### src/rtl/spi_pkg.sv
// Shared widths, limits and controller state encoding for the SPI write controller.
package spi_pkg;

    localparam int ADDR_W   = 7;
    localparam int DATA_W   = 8;
    localparam int FRAME_W  = 16;
    localparam int MAX_ADDR = 4;
    localparam logic WRITE_BIT = 1'b1;

    typedef enum logic [2:0] {
        ST_IDLE,
        ST_SETUP,
        ST_HIGH,
        ST_LOW,
        ST_GAP,
        ST_ERR
    } spi_state_e;

    function automatic logic [FRAME_W-1:0] build_frame(input logic [ADDR_W-1:0] addr,
                                                        input logic [DATA_W-1:0] data);
        return {WRITE_BIT, addr, data};
    endfunction

endpackage

### src/rtl/spi_clkgen.sv
// SCLK phase timer: phase_done strobes on the last cycle of every CLK_DIV-cycle phase while en is high.
module spi_clkgen #(
    parameter int CLK_DIV = 8
) (
    input  logic clk,
    input  logic rst_n,
    input  logic en,
    output logic phase_done
);

    localparam int CNT_W = (CLK_DIV > 1) ? $clog2(CLK_DIV) : 1;
    localparam logic [CNT_W-1:0] LAST = CNT_W'(CLK_DIV - 1);

    logic [CNT_W-1:0] cnt_q, cnt_d;

    always_comb begin
        cnt_d = cnt_q;
        if (!en || cnt_q == LAST) begin
            cnt_d = '0;
        end else begin
            cnt_d = cnt_q + CNT_W'(1);
        end
    end

    assign phase_done = en && (cnt_q == LAST);

    always_ff @(posedge clk or negedge rst_n) begin
        if (!rst_n) begin
            cnt_q <= '0;
        end else begin
            cnt_q <= cnt_d;
        end
    end

endmodule

### src/rtl/spi_controller.sv
// SPI write controller: one 16-bit frame {1, addr, data} per accepted request, MSB first.
// Optional SPI_CONTROLLER_ADDR_CHECK_EN rejects addresses above MAX_ADDR with an err pulse.
module spi_controller
    import spi_pkg::*;
#(
    parameter int CLK_DIV = 8,
    parameter int CS_GAP  = 16
) (
    input  logic              clk,
    input  logic              rst_n,
    input  logic              req_valid,
    output logic              req_ready,
    input  logic [ADDR_W-1:0] req_addr,
    input  logic [DATA_W-1:0] req_data,
    output logic              SCLK,
    output logic              COPI,
    output logic              nCS,
    output logic              done,
    output logic              err
);

    // A request is taken on a rising edge where req_valid && req_ready; req_ready is high only in IDLE.
    localparam int BIT_W = $clog2(FRAME_W);
    localparam int GAP_W = $clog2(CS_GAP);
    localparam logic [GAP_W-1:0] GAP_LAST = GAP_W'(CS_GAP - 1);

    spi_state_e         state_q, state_d;
    logic [FRAME_W-1:0] frame_q, frame_d;
    logic [BIT_W-1:0]   bit_q, bit_d;
    logic [GAP_W-1:0]   gap_q, gap_d;
    logic               ready_q, ready_d;
    logic               sclk_q, sclk_d;
    logic               copi_q, copi_d;
    logic               ncs_q, ncs_d;
    logic               done_q, done_d;
    logic               err_q, err_d;
    logic               phase_en;
    logic               phase_done;
    logic [FRAME_W-1:0] new_frame;
    logic               addr_bad;

    assign phase_en  = (state_q == ST_SETUP) || (state_q == ST_HIGH) || (state_q == ST_LOW);
    assign new_frame = build_frame(req_addr, req_data);

`ifdef SPI_CONTROLLER_ADDR_CHECK_EN
    assign addr_bad = (req_addr > ADDR_W'(MAX_ADDR));
`else
    assign addr_bad = 1'b0;
`endif

    spi_clkgen #(.CLK_DIV(CLK_DIV)) u_clkgen (
        .clk        (clk),
        .rst_n      (rst_n),
        .en         (phase_en),
        .phase_done (phase_done)
    );

    always_comb begin
        state_d = state_q;
        frame_d = frame_q;
        bit_d   = bit_q;
        gap_d   = gap_q;
        ready_d = ready_q;
        sclk_d  = sclk_q;
        copi_d  = copi_q;
        ncs_d   = ncs_q;
        done_d  = 1'b0;
        err_d   = 1'b0;
        case (state_q)
            ST_IDLE: begin
                ready_d = 1'b1;
                if (req_valid && ready_q) begin
                    ready_d = 1'b0;
                    frame_d = new_frame;
                    if (addr_bad) begin
                        state_d = ST_ERR;
                        err_d   = 1'b1;
                    end else begin
                        state_d = ST_SETUP;
                        ncs_d   = 1'b0;
                        sclk_d  = 1'b0;
                        copi_d  = new_frame[FRAME_W-1];
                        bit_d   = BIT_W'(FRAME_W - 1);
                    end
                end
            end
            ST_ERR: begin
                state_d = ST_IDLE;
                ready_d = 1'b1;
            end
            ST_SETUP: begin
                if (phase_done) begin
                    state_d = ST_HIGH;
                    sclk_d  = 1'b1;
                end
            end
            ST_HIGH: begin
                if (phase_done) begin
                    state_d = ST_LOW;
                    sclk_d  = 1'b0;
                    // Bit 0 stays on COPI through the final LOW phase.
                    if (bit_q != '0) begin
                        copi_d = frame_q[bit_q - BIT_W'(1)];
                    end
                end
            end
            ST_LOW: begin
                if (phase_done) begin
                    if (bit_q == '0) begin
                        state_d = ST_GAP;
                        ncs_d   = 1'b1;
                        copi_d  = 1'b0;
                        done_d  = 1'b1;
                        gap_d   = '0;
                    end else begin
                        state_d = ST_HIGH;
                        sclk_d  = 1'b1;
                        bit_d   = bit_q - BIT_W'(1);
                    end
                end
            end
            ST_GAP: begin
                if (gap_q == GAP_LAST) begin
                    state_d = ST_IDLE;
                    ready_d = 1'b1;
                    gap_d   = '0;
                end else begin
                    gap_d = gap_q + GAP_W'(1);
                end
            end
            default: begin
                state_d = ST_IDLE;
            end
        endcase
    end

    always_ff @(posedge clk or negedge rst_n) begin
        if (!rst_n) begin
            state_q <= ST_IDLE;
            frame_q <= '0;
            bit_q   <= '0;
            gap_q   <= '0;
            ready_q <= 1'b0;
            sclk_q  <= 1'b0;
            copi_q  <= 1'b0;
            ncs_q   <= 1'b1;
            done_q  <= 1'b0;
            err_q   <= 1'b0;
        end else begin
            state_q <= state_d;
            frame_q <= frame_d;
            bit_q   <= bit_d;
            gap_q   <= gap_d;
            ready_q <= ready_d;
            sclk_q  <= sclk_d;
            copi_q  <= copi_d;
            ncs_q   <= ncs_d;
            done_q  <= done_d;
            err_q   <= err_d;
        end
    end

    assign req_ready = ready_q;
    assign SCLK      = sclk_q;
    assign COPI      = copi_q;
    assign nCS       = ncs_q;
    assign done      = done_q;
    assign err       = err_q;

endmodule

### config.mk
export PLATFORM = ihp-sg13g2
export DESIGN_NAME = spi_controller
export DESIGN_NICKNAME = d
export VERILOG_FILES = /design/src/rtl/spi_pkg.sv /design/src/rtl/spi_clkgen.sv /design/src/rtl/spi_controller.sv
export SDC_FILE = /design/constraint.sdc
export NUM_CORES = 1
export LEC_CHECK = 0
export ABC_AREA = 1
export BUFFER_PORTS_ARGS = -buffer_cell sg13g2_buf_2
export CORE_UTILIZATION = 61
export CTS_CLUSTER_DIAMETER = 200
export CTS_CLUSTER_SIZE = 5
export DETAILED_ROUTE_END_ITERATION = 10
export PLACE_DENSITY = 0.86
export SLEW_MARGIN = 5
export SYNTH_ARGS = -nofsm -noshare
export SYNTH_HDL_FRONTEND = slang
export SYNTH_HIERARCHICAL = 1
export SYNTH_SLANG_ARGS = --single-unit
### constraint.sdc
create_clock -name clk -period 1.6 [get_ports clk]
set_input_delay 0.24 -clock clk [delete_from_list [all_inputs] [get_ports clk]]
set_output_delay 0.24 -clock clk [all_outputs]
set_load 0.01 [all_outputs]
==> summary.md, run 1 <==
| Metric | Value |
|---|---|
| Worst Setup Slack, final | `0.183 ns` |
| Status | `complete, no violations` |
| Hold Vio Cnt, Final | `0` |
| Setup crit end kind | `register` |
| Synthesized instance count | `191` |
| Slew @ Worst Pin | `0.266 ns` |
| Tap cell count | `0` |
| Worst r2r src | `state_q[0]$_DFFE_PN0P_` |
| All-Layer GR Usage | `6.82%` |
| Number of setup violations in the final report | `0` |
| Share of layout cells above drive strength 1 | `22.4%` |
| Core Region | `0.00487 mm²` |
| Inst Count DP | `218` |
| H-tree levels | `3` |
| DRC Markers | `0` |
| Final GP Congestion | `0.470` |
| WP data arrival | `1.51 ns` |
| Setup CP Type | `register to register` |
| RSZ-0062 raised after global routing | `false` |
| Critical Path RT | `1.69 ns` |
| Maximum VDD drop | `3.29 mV` |
| Final non-filler cell total | `232` |
| Dpl hpwl | `3930 µm` |
| IO Pins | `24` |
| Final Cell Area | `0.00353 mm²` |
| Max-fanout violation count | `0` |
| Synth top area share | `54.5%` |
| TritonCTS clock tree | `built` |
| Final net count | `247` |
| Postcts setup bufs | `0` |
| Hold buffers post-CTS | `0` |
| Critical Path Start Type | `register` |
| Crit-path max FO | `6` |
| DR pass1 iterations | `4` |
| Via count | `1,383` |
| F_max | `706 MHz` |
| Netlist cell types | `23` |
| Die Y | `107 µm` |
| Final ANT Viol Nets | `0` |
| # rows | `18` |
| Clock Skew | `0.00401 ns` |
| Leak Pwr | `104 nW` |
| Critical path startpoint | `state_q[0]$_DFFE_PN0P_` |
| Total power after layout | `1.60 mW` |
| Worst-skew pair later-pin latency | `0.22 ns` |
| Final core occ | `72.5%` |
| First-pass GRT wire length | `8450 µm` |
| Fillers | `225` |
| Period minus WS final | `1.42 ns` |
| Ys Warns | `4` |
| DP Worst Slack | `0.244 ns` |
| Initial antenna violation count | `0` |
| Post-CTS Resized | `0` |
| Area leader, netlist | `dfrbpq_1` |
| Vias in the first global route | `1,392` |
| Avg WL per Cell | `21.6 µm` |
| Hold_ws | `0.202 ns` |
| PwrDens | `453 mW/mm²` |
| Post-synthesis sequential area ratio | `54.5%` |
| Fin crit share | `88.6%` |
| Min-delay src | `req_addr[6]` |
| Slew Limit Fails | `0` |
| Die Footprint | `0.0114 mm²` |
| CTS sink count | `35` |
| Avg Cell Area, Syn | `16.5 µm²` |
| Grt total ovfl | `0` |
| Cell area after synthesis | `0.00315 mm²` |
| Antenna diodes | `0` |
| Setup total negative slack | `0 ns` |
| Area growth, synth to finish | `12.1%` |
| Buffers on Ports | `22` |
| Largest net degree at the start of global routing | `9` |
| Root buf cell | `buf_4` |
| Clock buffer depth | `2` |
| Hold WC Path Type | `primary input to register` |
| Largest cells by area after synthesis | `dfrbpq_1 54%, nand2_1 8.1%, mux2_1 8.1%` |
| Rel. slew slack | `89.4%` |
| Syn nets | `209` |
| Multi-input logic area | `0.00124 mm²` |
| Register area | `0.00171 mm²` |
| Post-DP Area | `0.00337 mm²` |
| Initial Utilization | `64.7%` |
| Synth Register Bits | `35` |
| Die Span X | `107 µm` |
| Max Cap Viol | `0` |
| CTS Buf Count | `9` |
| Post-synth top flop | `dfrbpq_1` |
| CTS clk-pin slew, worst paths | `0.04 ns` |
| Drt via density | `5.96` |
| DRT iter0 DRCs | `134` |
| Final wirelength | `5000 µm` |
cells in the final DEF, fill, tap and decap left out, drive strengths merged:
cell type  count
nor2b          4
nand2         40
nor3           4
a22oi          2
xnor2          2
nand4          1
mux2          14
o21ai          8
tielo          1
dfrbpq        35
nand3         16
and3           1
nor2          21
inv           30
a21oi         11
nand2b         3
buf           39
registers in the layout (all words and copies together), names as in the netlist:
register / count
nCS: 1
req_ready: 1
u_clkgen/cnt_q: 3
COPI: 1
done: 1
bit_q: 4
gap_q: 4
SCLK: 1
frame_q: 16
state_q: 3
final timing paths:
check | cells after the start | end | slack (ns)
setup / recovery | 9 | bit_q[2]$_DFFE_PN0P_ | 0.18
hold / removal | 3 | frame_q[14]$_DFFE_PN0P_ | 0.20
setup reg to reg | 9 | bit_q[2]$_DFFE_PN0P_ | 0.18
hold reg to reg | 2 | gap_q[3]$_DFFE_PN0P_ | 0.29
max in group asynchronous | 3 | frame_q[2]$_DFFE_PN0P_ | 0.92
min in group asynchronous | 1 | u_clkgen/cnt_q[1]$_DFF_PN0_ | 0.24
cells in the mapped netlist, types with 2 or more instances:
master,count
dfrbpq_1,35
nand2_1,35
inv_1,20
nand3_1,16
mux2_1,14
nor2_1,13
a21oi_1,11
nor2_2,8
o21ai_1,8
nand2_2,5
inv_2,4
nor2b_1,4
nor3_1,4
a22oi_1,2
buf_4,2
nand2b_1,2
xnor2_1,2
critical path, stage by stage (launching register included):
cell and delay, ns:
dfrbpq_1 0.27, nor2_2 0.09, nor2_1 0.18, inv_1 0.09, nor2_1 0.08, inv_1 0.10, o21ai_1 0.19, nand2_2 0.14
nor2_2 0.08, a22oi_1 0.06
cells by family after synthesis:
| family | Yosys count | synth area share [%] |
|---|---|---|
| flip-flops | 35 | 54.5 |
| AND/OR/NAND/NOR | 90 | 24.3 |
| XOR/XNOR | 2 | 0.922 |
| multiplexers | 14 | 8.07 |
| AO/OA/AOI/OAI | 21 | 6.16 |
| buffers and inverters | 28 | 5.88 |
| other | 1 | 0.231 |
power by group:
part / switching [mW] / internal (mW)
registers: 0 / 1.15
clock network: 0.206 / 0.215
logic: 0.0159 / 0.0127
layout make-up:
type,count,share of cell area [%]
clock buffer,9,3.70
clock inverter,5,0.771
inverter,25,4.22
multi-input combinational,127,35.2
sequential,35,48.6
tie,1,0.206
timing repair buffer,30,7.35
per-layer routing:
| layer | wire (µm) | up-vias | global-route usage, % |
|---|---|---|---|
| Metal1 | - | 722 | - |
| Metal2 | 2890 | 625 | 18.9 |
| Metal3 | 1950 | 36 | 9.55 |
| Metal4 | 165 | 0 | 0 |
| Metal5 | 0 | - | 0 |
Power figures use the tool's default switching activity.
==> run 2: changes to the inputs <==
--- a/config.mk
+++ b/config.mk
@@ -12,8 +12,7 @@
 export CTS_CLUSTER_SIZE = 5
 export DETAILED_ROUTE_END_ITERATION = 10
 export PLACE_DENSITY = 0.86
-export SLEW_MARGIN = 5
+export SLEW_MARGIN = 20
 export SYNTH_ARGS = -nofsm -noshare
 export SYNTH_HDL_FRONTEND = slang
-export SYNTH_HIERARCHICAL = 1
 export SYNTH_SLANG_ARGS = --single-unit
==> run 2 against run 1 <==
Design area shrank 0.21%. Synthesized cell count increased by 3.1%. Cell count rose by 3.0%. Via count up 3.9%. Fmax increased by 1.2%. First-iteration DRC count shrank 9.0%. Highest routed layer unchanged. Global-route usage grew 0.60 points.
==> summary.md, run 2 <==
| Metric | Value |
|---|---|
| RSZ-0062 raised after global routing | `false` |
| Setup CP Type | `register to register` |
| WP data arrival | `1.50 ns` |
| Buffers on Ports | `22` |
| Maximum VDD drop | `6.01 mV` |
| Cell area after synthesis | `0.00314 mm²` |
| TritonCTS clock tree | `built` |
| Commonest non-fill, non-tap cell in the layout | `nand2_1` |
| Crit-path max FO | `8` |
| Most frequent CP cell | `nor2_2` |
| Clock buffer depth | `2` |
| DR pass1 iterations | `4` |
| Initial Utilization | `64.9%` |
| Synth top cells by count | `38 x nand2_1, 35 x dfrbpq_1, 22 x inv_1` |
| Hold_ws | `0.202 ns` |
| Critical Path RT | `1.70 ns` |
| Max Cap Viol | `0` |
| CP peak stage delay | `0.24 ns` |
| Inst Count DP | `225` |
| Hold depth | `3` |
| Final core occ | `72.9%` |
| Via count | `1,437` |
| H-tree levels | `3` |
| Rel. slew slack | `88.0%` |
| CTS clk-pin slew, worst paths | `0.04 ns` |
| Hold Vio Cnt, Final | `0` |
| First-pass GRT wire length | `8970 µm` |
| Vias in the first global route | `1,475` |
| Avg WL per Cell | `22.9 µm` |
| Cell with the most instances after synthesis | `nand2_1` |
| DRT iter0 DRCs | `122` |
| Dpl hpwl | `4340 µm` |
| Antenna diodes | `0` |
| Netlist cell types | `22` |
| Setup crit end kind | `register` |
| Number of setup violations in the final report | `0` |
| Final ANT Viol Nets | `0` |
| Max-fanout violation count | `0` |
| Synth top area share | `54.6%` |
| Status | `complete, no violations` |
| Share of layout cells above drive strength 1 | `19.2%` |
| CTS Buf Count | `9` |
| Slew Limit Fails | `0` |
| Worst-skew pair later-pin latency | `0.22 ns` |
| Tap cell count | `0` |
| Final non-filler cell total | `239` |
| Clock Skew | `0.00216 ns` |
| Root buf cell | `buf_4` |
| Critical Path Start Type | `register` |
| Final net count | `254` |
| Syn nets | `215` |
| Final GP Congestion | `0.477` |
| CP delay by family, top | `simple AND/OR/NAND/NOR gates` |
| IO Pins | `24` |
| Worst R2R Path Depth | `8` |
| Leak Pwr | `100 nW` |
| Fillers | `222` |
| All-Layer GR Usage | `7.42%` |
| Grt total ovfl | `0` |
| Area leader, netlist | `dfrbpq_1` |
| F_max | `714 MHz` |
| Postcts setup bufs | `0` |
| Hold buffers post-CTS | `0` |
| Hold WC Path Type | `primary input to register` |
| Crit-path slowest cell | `dfrbpq_1` |
| Fin crit share | `87.5%` |
| Critical path depth in cells | `8` |
| Max reg flops | `16` |
| Ys Warns | `1` |
| Synthesized instance count | `197` |
| Initial antenna violation count | `0` |
| PwrDens | `893 mW/mm²` |
| Largest register by flop count | `frame_q` |
| Synth Register Bits | `35` |
| Die Y | `107 µm` |
| Die Footprint | `0.0114 mm²` |
| Core Region | `0.00483 mm²` |
| Post-synth top flop | `dfrbpq_1` |
| CTS sink count | `35` |
| Critical path cell sequence | `inv_2 -> nor2_2 -> nand2_1 -> nor2_2 -> nor2_2 -> nand2_2 -> buf_1 -> mux2_1` |
| Setup total negative slack | `0 ns` |
| Die Span X | `107 µm` |
| Area growth, synth to finish | `12.2%` |
| Period minus WS final | `1.40 ns` |
| Drt via density | `6.01` |
| Biggest regs | `frame_q x16, bit_q x4, gap_q x4` |
| DRC Markers | `0` |
| Largest net degree at the start of global routing | `9` |
| Post-synthesis sequential area ratio | `54.6%` |
| # rows | `18` |
| Avg Cell Area, Syn | `15.9 µm²` |
| Slew @ Worst Pin | `0.300 ns` |
| Post-CTS Resized | `0` |
| Final wirelength | `5460 µm` |
| Most frequent cells in the layout | `38 x nand2_1, 35 x dfrbpq_1, 27 x inv_1` |
| Crit path buffers/inverters | `2` |
| Largest cells by area after synthesis | `dfrbpq_1 55%, nand2_1 8.8%, mux2_1 6.4%` |
run 2: cell count changes after synthesis, sizes merged, moves of 2 or more:
cell,delta
o21ai,+9
nand3,-8
nor2,+6
a21oi,+5
mux2,-3
nor2b,-2
run 2: power by group:
part	internal (mW)	total [mW]	switching [mW]
registers	1.63	1.78	0.150
logic	0.418	0.953	0.536
clock network	0.215	0.411	0.196
run 2: through the flow:
step | area [µm²] | power, mW | setup WS (ns)
2_1_floorplan | 3140 | 2.48 | 0.575
3_3_place_gp | 3360 | 2.67 | 0.376
3_5_place_dp | 3360 | 2.73 | 0.227
4_1_cts | 3520 | 3.15 | 0.214
5_1_grt | 3520 | 3.33 | 0.0912
6_report | 3520 | 3.14 | 0.199
run 2: kinds of logic (layout without fill, tap and decap cells):
family                 Yosys count  after routing  synth area share, %
AND/OR/NAND/NOR                 85             85                 22.1
XOR/XNOR                         1              1                0.462
buffers and inverters           29             71                 6.01
other                            1              1                0.231
flip-flops                      35             35                 54.6
AO/OA/AOI/OAI                   35             35                 10.2
multiplexers                    11             11                 6.36
run 2: path summary, 6_finish.rpt:
kind,start,to,slack [ns]
worst max-delay path,state_q[1]$_DFFE_PN0P_,frame_q[3]$_DFFE_PN0P_,0.20
worst min-delay path,req_data[7],frame_q[7]$_DFFE_PN0P_,0.20
worst max register to register,state_q[1]$_DFFE_PN0P_,frame_q[3]$_DFFE_PN0P_,0.20
worst min register to register,frame_q[4]$_DFFE_PN0P_,frame_q[4]$_DFFE_PN0P_,0.29
max in group asynchronous,rst_n,frame_q[15]$_DFFE_PN0P_,0.97
min in group asynchronous,rst_n,u_clkgen.cnt_q[0]$_DFF_PN0_,0.24
run 2: metal layers:
metal   wire, µm  up-vias  GRT usage [%]  part of all wire, %
Metal1         -      742              -                    -
Metal2      2890      630           19.8                   53
Metal3      2200       65           10.6                   40
Metal4       371        0          0.389                  6.8
Metal5         0        -              0                    0
run 2: area by class of cell:
| cell class | instances | area (µm²) | share of cell area (%) |
|---|---|---|---|
| multi-input cells | 132 | 1230 | 34.9 |
| clock buffers | 9 | 131 | 3.71 |
| inverters | 26 | 149 | 4.22 |
| tie cells | 1 | 7.26 | 0.206 |
| flip-flops and latches | 35 | 1710 | 48.7 |
| clock inverters | 5 | 27.2 | 0.773 |
| repair buffers | 31 | 265 | 7.52 |
run 2: worst register-to-register path, stage by stage, from the launching register on:
cell	delay, ns
dfrbpq_1	0.24
inv_2	0.07
nor2_2	0.09
nand2_1	0.18
nor2_2	0.13
nor2_2	0.07
nand2_2	0.09
buf_1	0.21
mux2_1	0.21
==> run 3: changes to the inputs <==
--- a/config.mk
+++ b/config.mk
@@ -11,7 +11,8 @@
 export CTS_CLUSTER_DIAMETER = 200
 export CTS_CLUSTER_SIZE = 5
 export DETAILED_ROUTE_END_ITERATION = 10
-export PLACE_DENSITY = 0.86
+export GPL_TIMING_DRIVEN = 0
+export PLACE_DENSITY = 0.95
 export SLEW_MARGIN = 20
 export SYNTH_ARGS = -nofsm -noshare
 export SYNTH_HDL_FRONTEND = slang
==> constraint.sdc (replaced) <==
create_clock -name clk -period 1.6 [get_ports clk]
set_input_delay 0.16 -clock clk [delete_from_list [all_inputs] [get_ports clk]]
set_output_delay 0.16 -clock clk [all_outputs]
set_load 0.01 [all_outputs]
==> run 3 against run 2 <==
Critical path depth did not move. Clock skew barely moved. Cell count is 0.42% higher. Power rose by 1.2%. Critical path type unchanged.
==> summary.md, run 3 (synthesis gave the netlist of run 2 again) <==
| Metric | Value |
|---|---|
| RSZ-0062 raised after global routing | `false` |
| Final non-filler cell total | `240` |
| Largest register by flop count | `frame_q` |
| Antenna diodes | `0` |
| IO Pins | `24` |
| WP data arrival | `1.58 ns` |
| Hold buffers post-CTS | `0` |
| Crit path buffers/inverters | `3` |
| Setup crit end kind | `register` |
| Fin crit share | `92.4%` |
| Setup CP Type | `register to register` |
| DR pass1 iterations | `4` |
| Die Span X | `107 µm` |
| Via count | `1,398` |
| Clock buffer depth | `2` |
| Hold Vio Cnt, Final | `0` |
| Maximum VDD drop | `8.83 mV` |
| Slew @ Worst Pin | `0.276 ns` |
| Final core occ | `73.4%` |
| CP delay by family, top | `simple AND/OR/NAND/NOR gates` |
| Buffers on Ports | `22` |
| Hold WC Path Type | `primary input to register` |
| Die Footprint | `0.0114 mm²` |
| Rel. slew slack | `89.0%` |
| First-pass GRT wire length | `8620 µm` |
| Critical Path Start Type | `register` |
| Clock Skew | `0.00195 ns` |
| Leak Pwr | `99.9 nW` |
| Final net count | `255` |
| Final GP Congestion | `0.465` |
| CTS sink count | `35` |
| Biggest regs | `frame_q x16, bit_q x4, gap_q x4` |
| Share of layout cells above drive strength 1 | `20.0%` |
| Final ANT Viol Nets | `0` |
| Fillers | `224` |
| Most frequent cells in the layout | `38 x nand2_1, 35 x dfrbpq_1, 27 x inv_1` |
| Die Y | `107 µm` |
| TritonCTS clock tree | `built` |
| CP peak stage delay | `0.27 ns` |
| CTS Buf Count | `9` |
| Crit-path slowest cell | `nand3_1` |
| Period minus WS final | `1.48 ns` |
| Avg WL per Cell | `22.1 µm` |
| Root buf cell | `buf_4` |
| Worst-skew pair later-pin latency | `0.22 ns` |
| Max Cap Viol | `0` |
| Core Region | `0.00483 mm²` |
| Critical Path RT | `1.70 ns` |
| Inst Count DP | `226` |
| Commonest non-fill, non-tap cell in the layout | `nand2_1` |
| Multi-input logic area | `0.00123 mm²` |
| All-Layer GR Usage | `7.30%` |
| Initial Utilization | `64.9%` |
| Setup total negative slack | `0 ns` |
| # rows | `18` |
| Max-fanout violation count | `0` |
| H-tree levels | `3` |
| Max reg flops | `16` |
| Largest net degree at the start of global routing | `9` |
| Final wirelength | `5310 µm` |
| CTS clk-pin slew, worst paths | `0.04 ns` |
| PwrDens | `897 mW/mm²` |
| Dpl hpwl | `4220 µm` |
| Drt via density | `5.83` |
| Postcts setup bufs | `0` |
| F_max | `676 MHz` |
| Post-CTS Resized | `0` |
| Grt total ovfl | `0` |
| Vias in the first global route | `1,388` |
| Register area | `0.00171 mm²` |
| Slew Limit Fails | `0` |
| Tap cell count | `0` |
| Initial antenna violation count | `0` |
| Status | `complete, no violations` |
| Number of setup violations in the final report | `0` |
| DRC Markers | `0` |
| Crit-path max FO | `8` |
| DRT iter0 DRCs | `87` |
| Most frequent CP cell | `nor2_2` |
| Critical path cell sequence | `nand3_1 -> inv_2 -> nor2_2 -> nor2_2 -> nand2_2 -> buf_8 -> buf_1 -> mux2_1` |
| Area growth, synth to finish | `13.0%` |
[run 3: cell count changes in the layout (fill, tap and decap cells not counted)]
| cell | previous run | this run |
|---|---|---|
| buf_8 | 0 | 1 |
| buf_2 | 22 | 23 |
| buf_1 | 9 | 8 |
[run 3: per-layer routing]
metal	track usage, %	routed length [µm]
Metal2	18.9	2810
Metal3	10.7	2210
Metal4	0.691	293
Metal5	0	0
[run 3: worst paths after layout]
check	start	endpoint	slack, ns	cells past startpoint
max in group asynchronous	rst_n	bit_q[1]$_DFFE_PN0P_	0.97	3
worst max-delay path	u_clkgen.cnt_q[0]$_DFF_PN0_	frame_q[2]$_DFFE_PN0P_	0.12	8
worst max register to register	u_clkgen.cnt_q[0]$_DFF_PN0_	frame_q[2]$_DFFE_PN0P_	0.12	8
min in group asynchronous	rst_n	frame_q[9]$_DFFE_PN0P_	0.32	2
worst min register to register	gap_q[3]$_DFFE_PN0P_	gap_q[3]$_DFFE_PN0P_	0.29	2
worst min-delay path	req_addr[2]	frame_q[10]$_DFFE_PN0P_	0.11	3
[run 3: layout make-up]
cell class | count | area share, %
inverter | 26 | 4.19
timing repair buffer | 29 | 7.06
clock inverter | 5 | 0.767
multi-input combinational | 132 | 34.6
sequential | 35 | 48.3
clock buffer | 9 | 3.68
tie | 1 | 0.205
buffer | 3 | 1.13
[run 3: worst min-delay path: cells and delay by family]
kind	cells	cell delay, ns
buffers and inverters	1	0.05
AND/OR/NAND/NOR	1	0.03
AO/OA/AOI/OAI	1	0.03
[run 3: report_power, final]
| part | internal, mW | switching (mW) |
|---|---|---|
| Combinational | 0.445 | 0.534 |
| Sequential | 1.63 | 0.154 |
| Clock | 0.215 | 0.202 |
| Total | 2.29 | 0.891 |
[run 3: stage by stage]
stage / worst slack (ns) / total power, mW / cell area, µm² / hold slack, ns
after floorplan: 0.575 / 2.48 / 3140 / 0.257
final: 0.121 / 3.18 / 3550 / 0.113
after global routing: 0.0177 / 3.38 / 3550 / 0.0937
after CTS: 0.152 / 3.19 / 3550 / 0.108
after detailed placement: 0.184 / 2.77 / 3390 / 0.281
after global placement: 0.435 / 2.68 / 3340 / 0.273
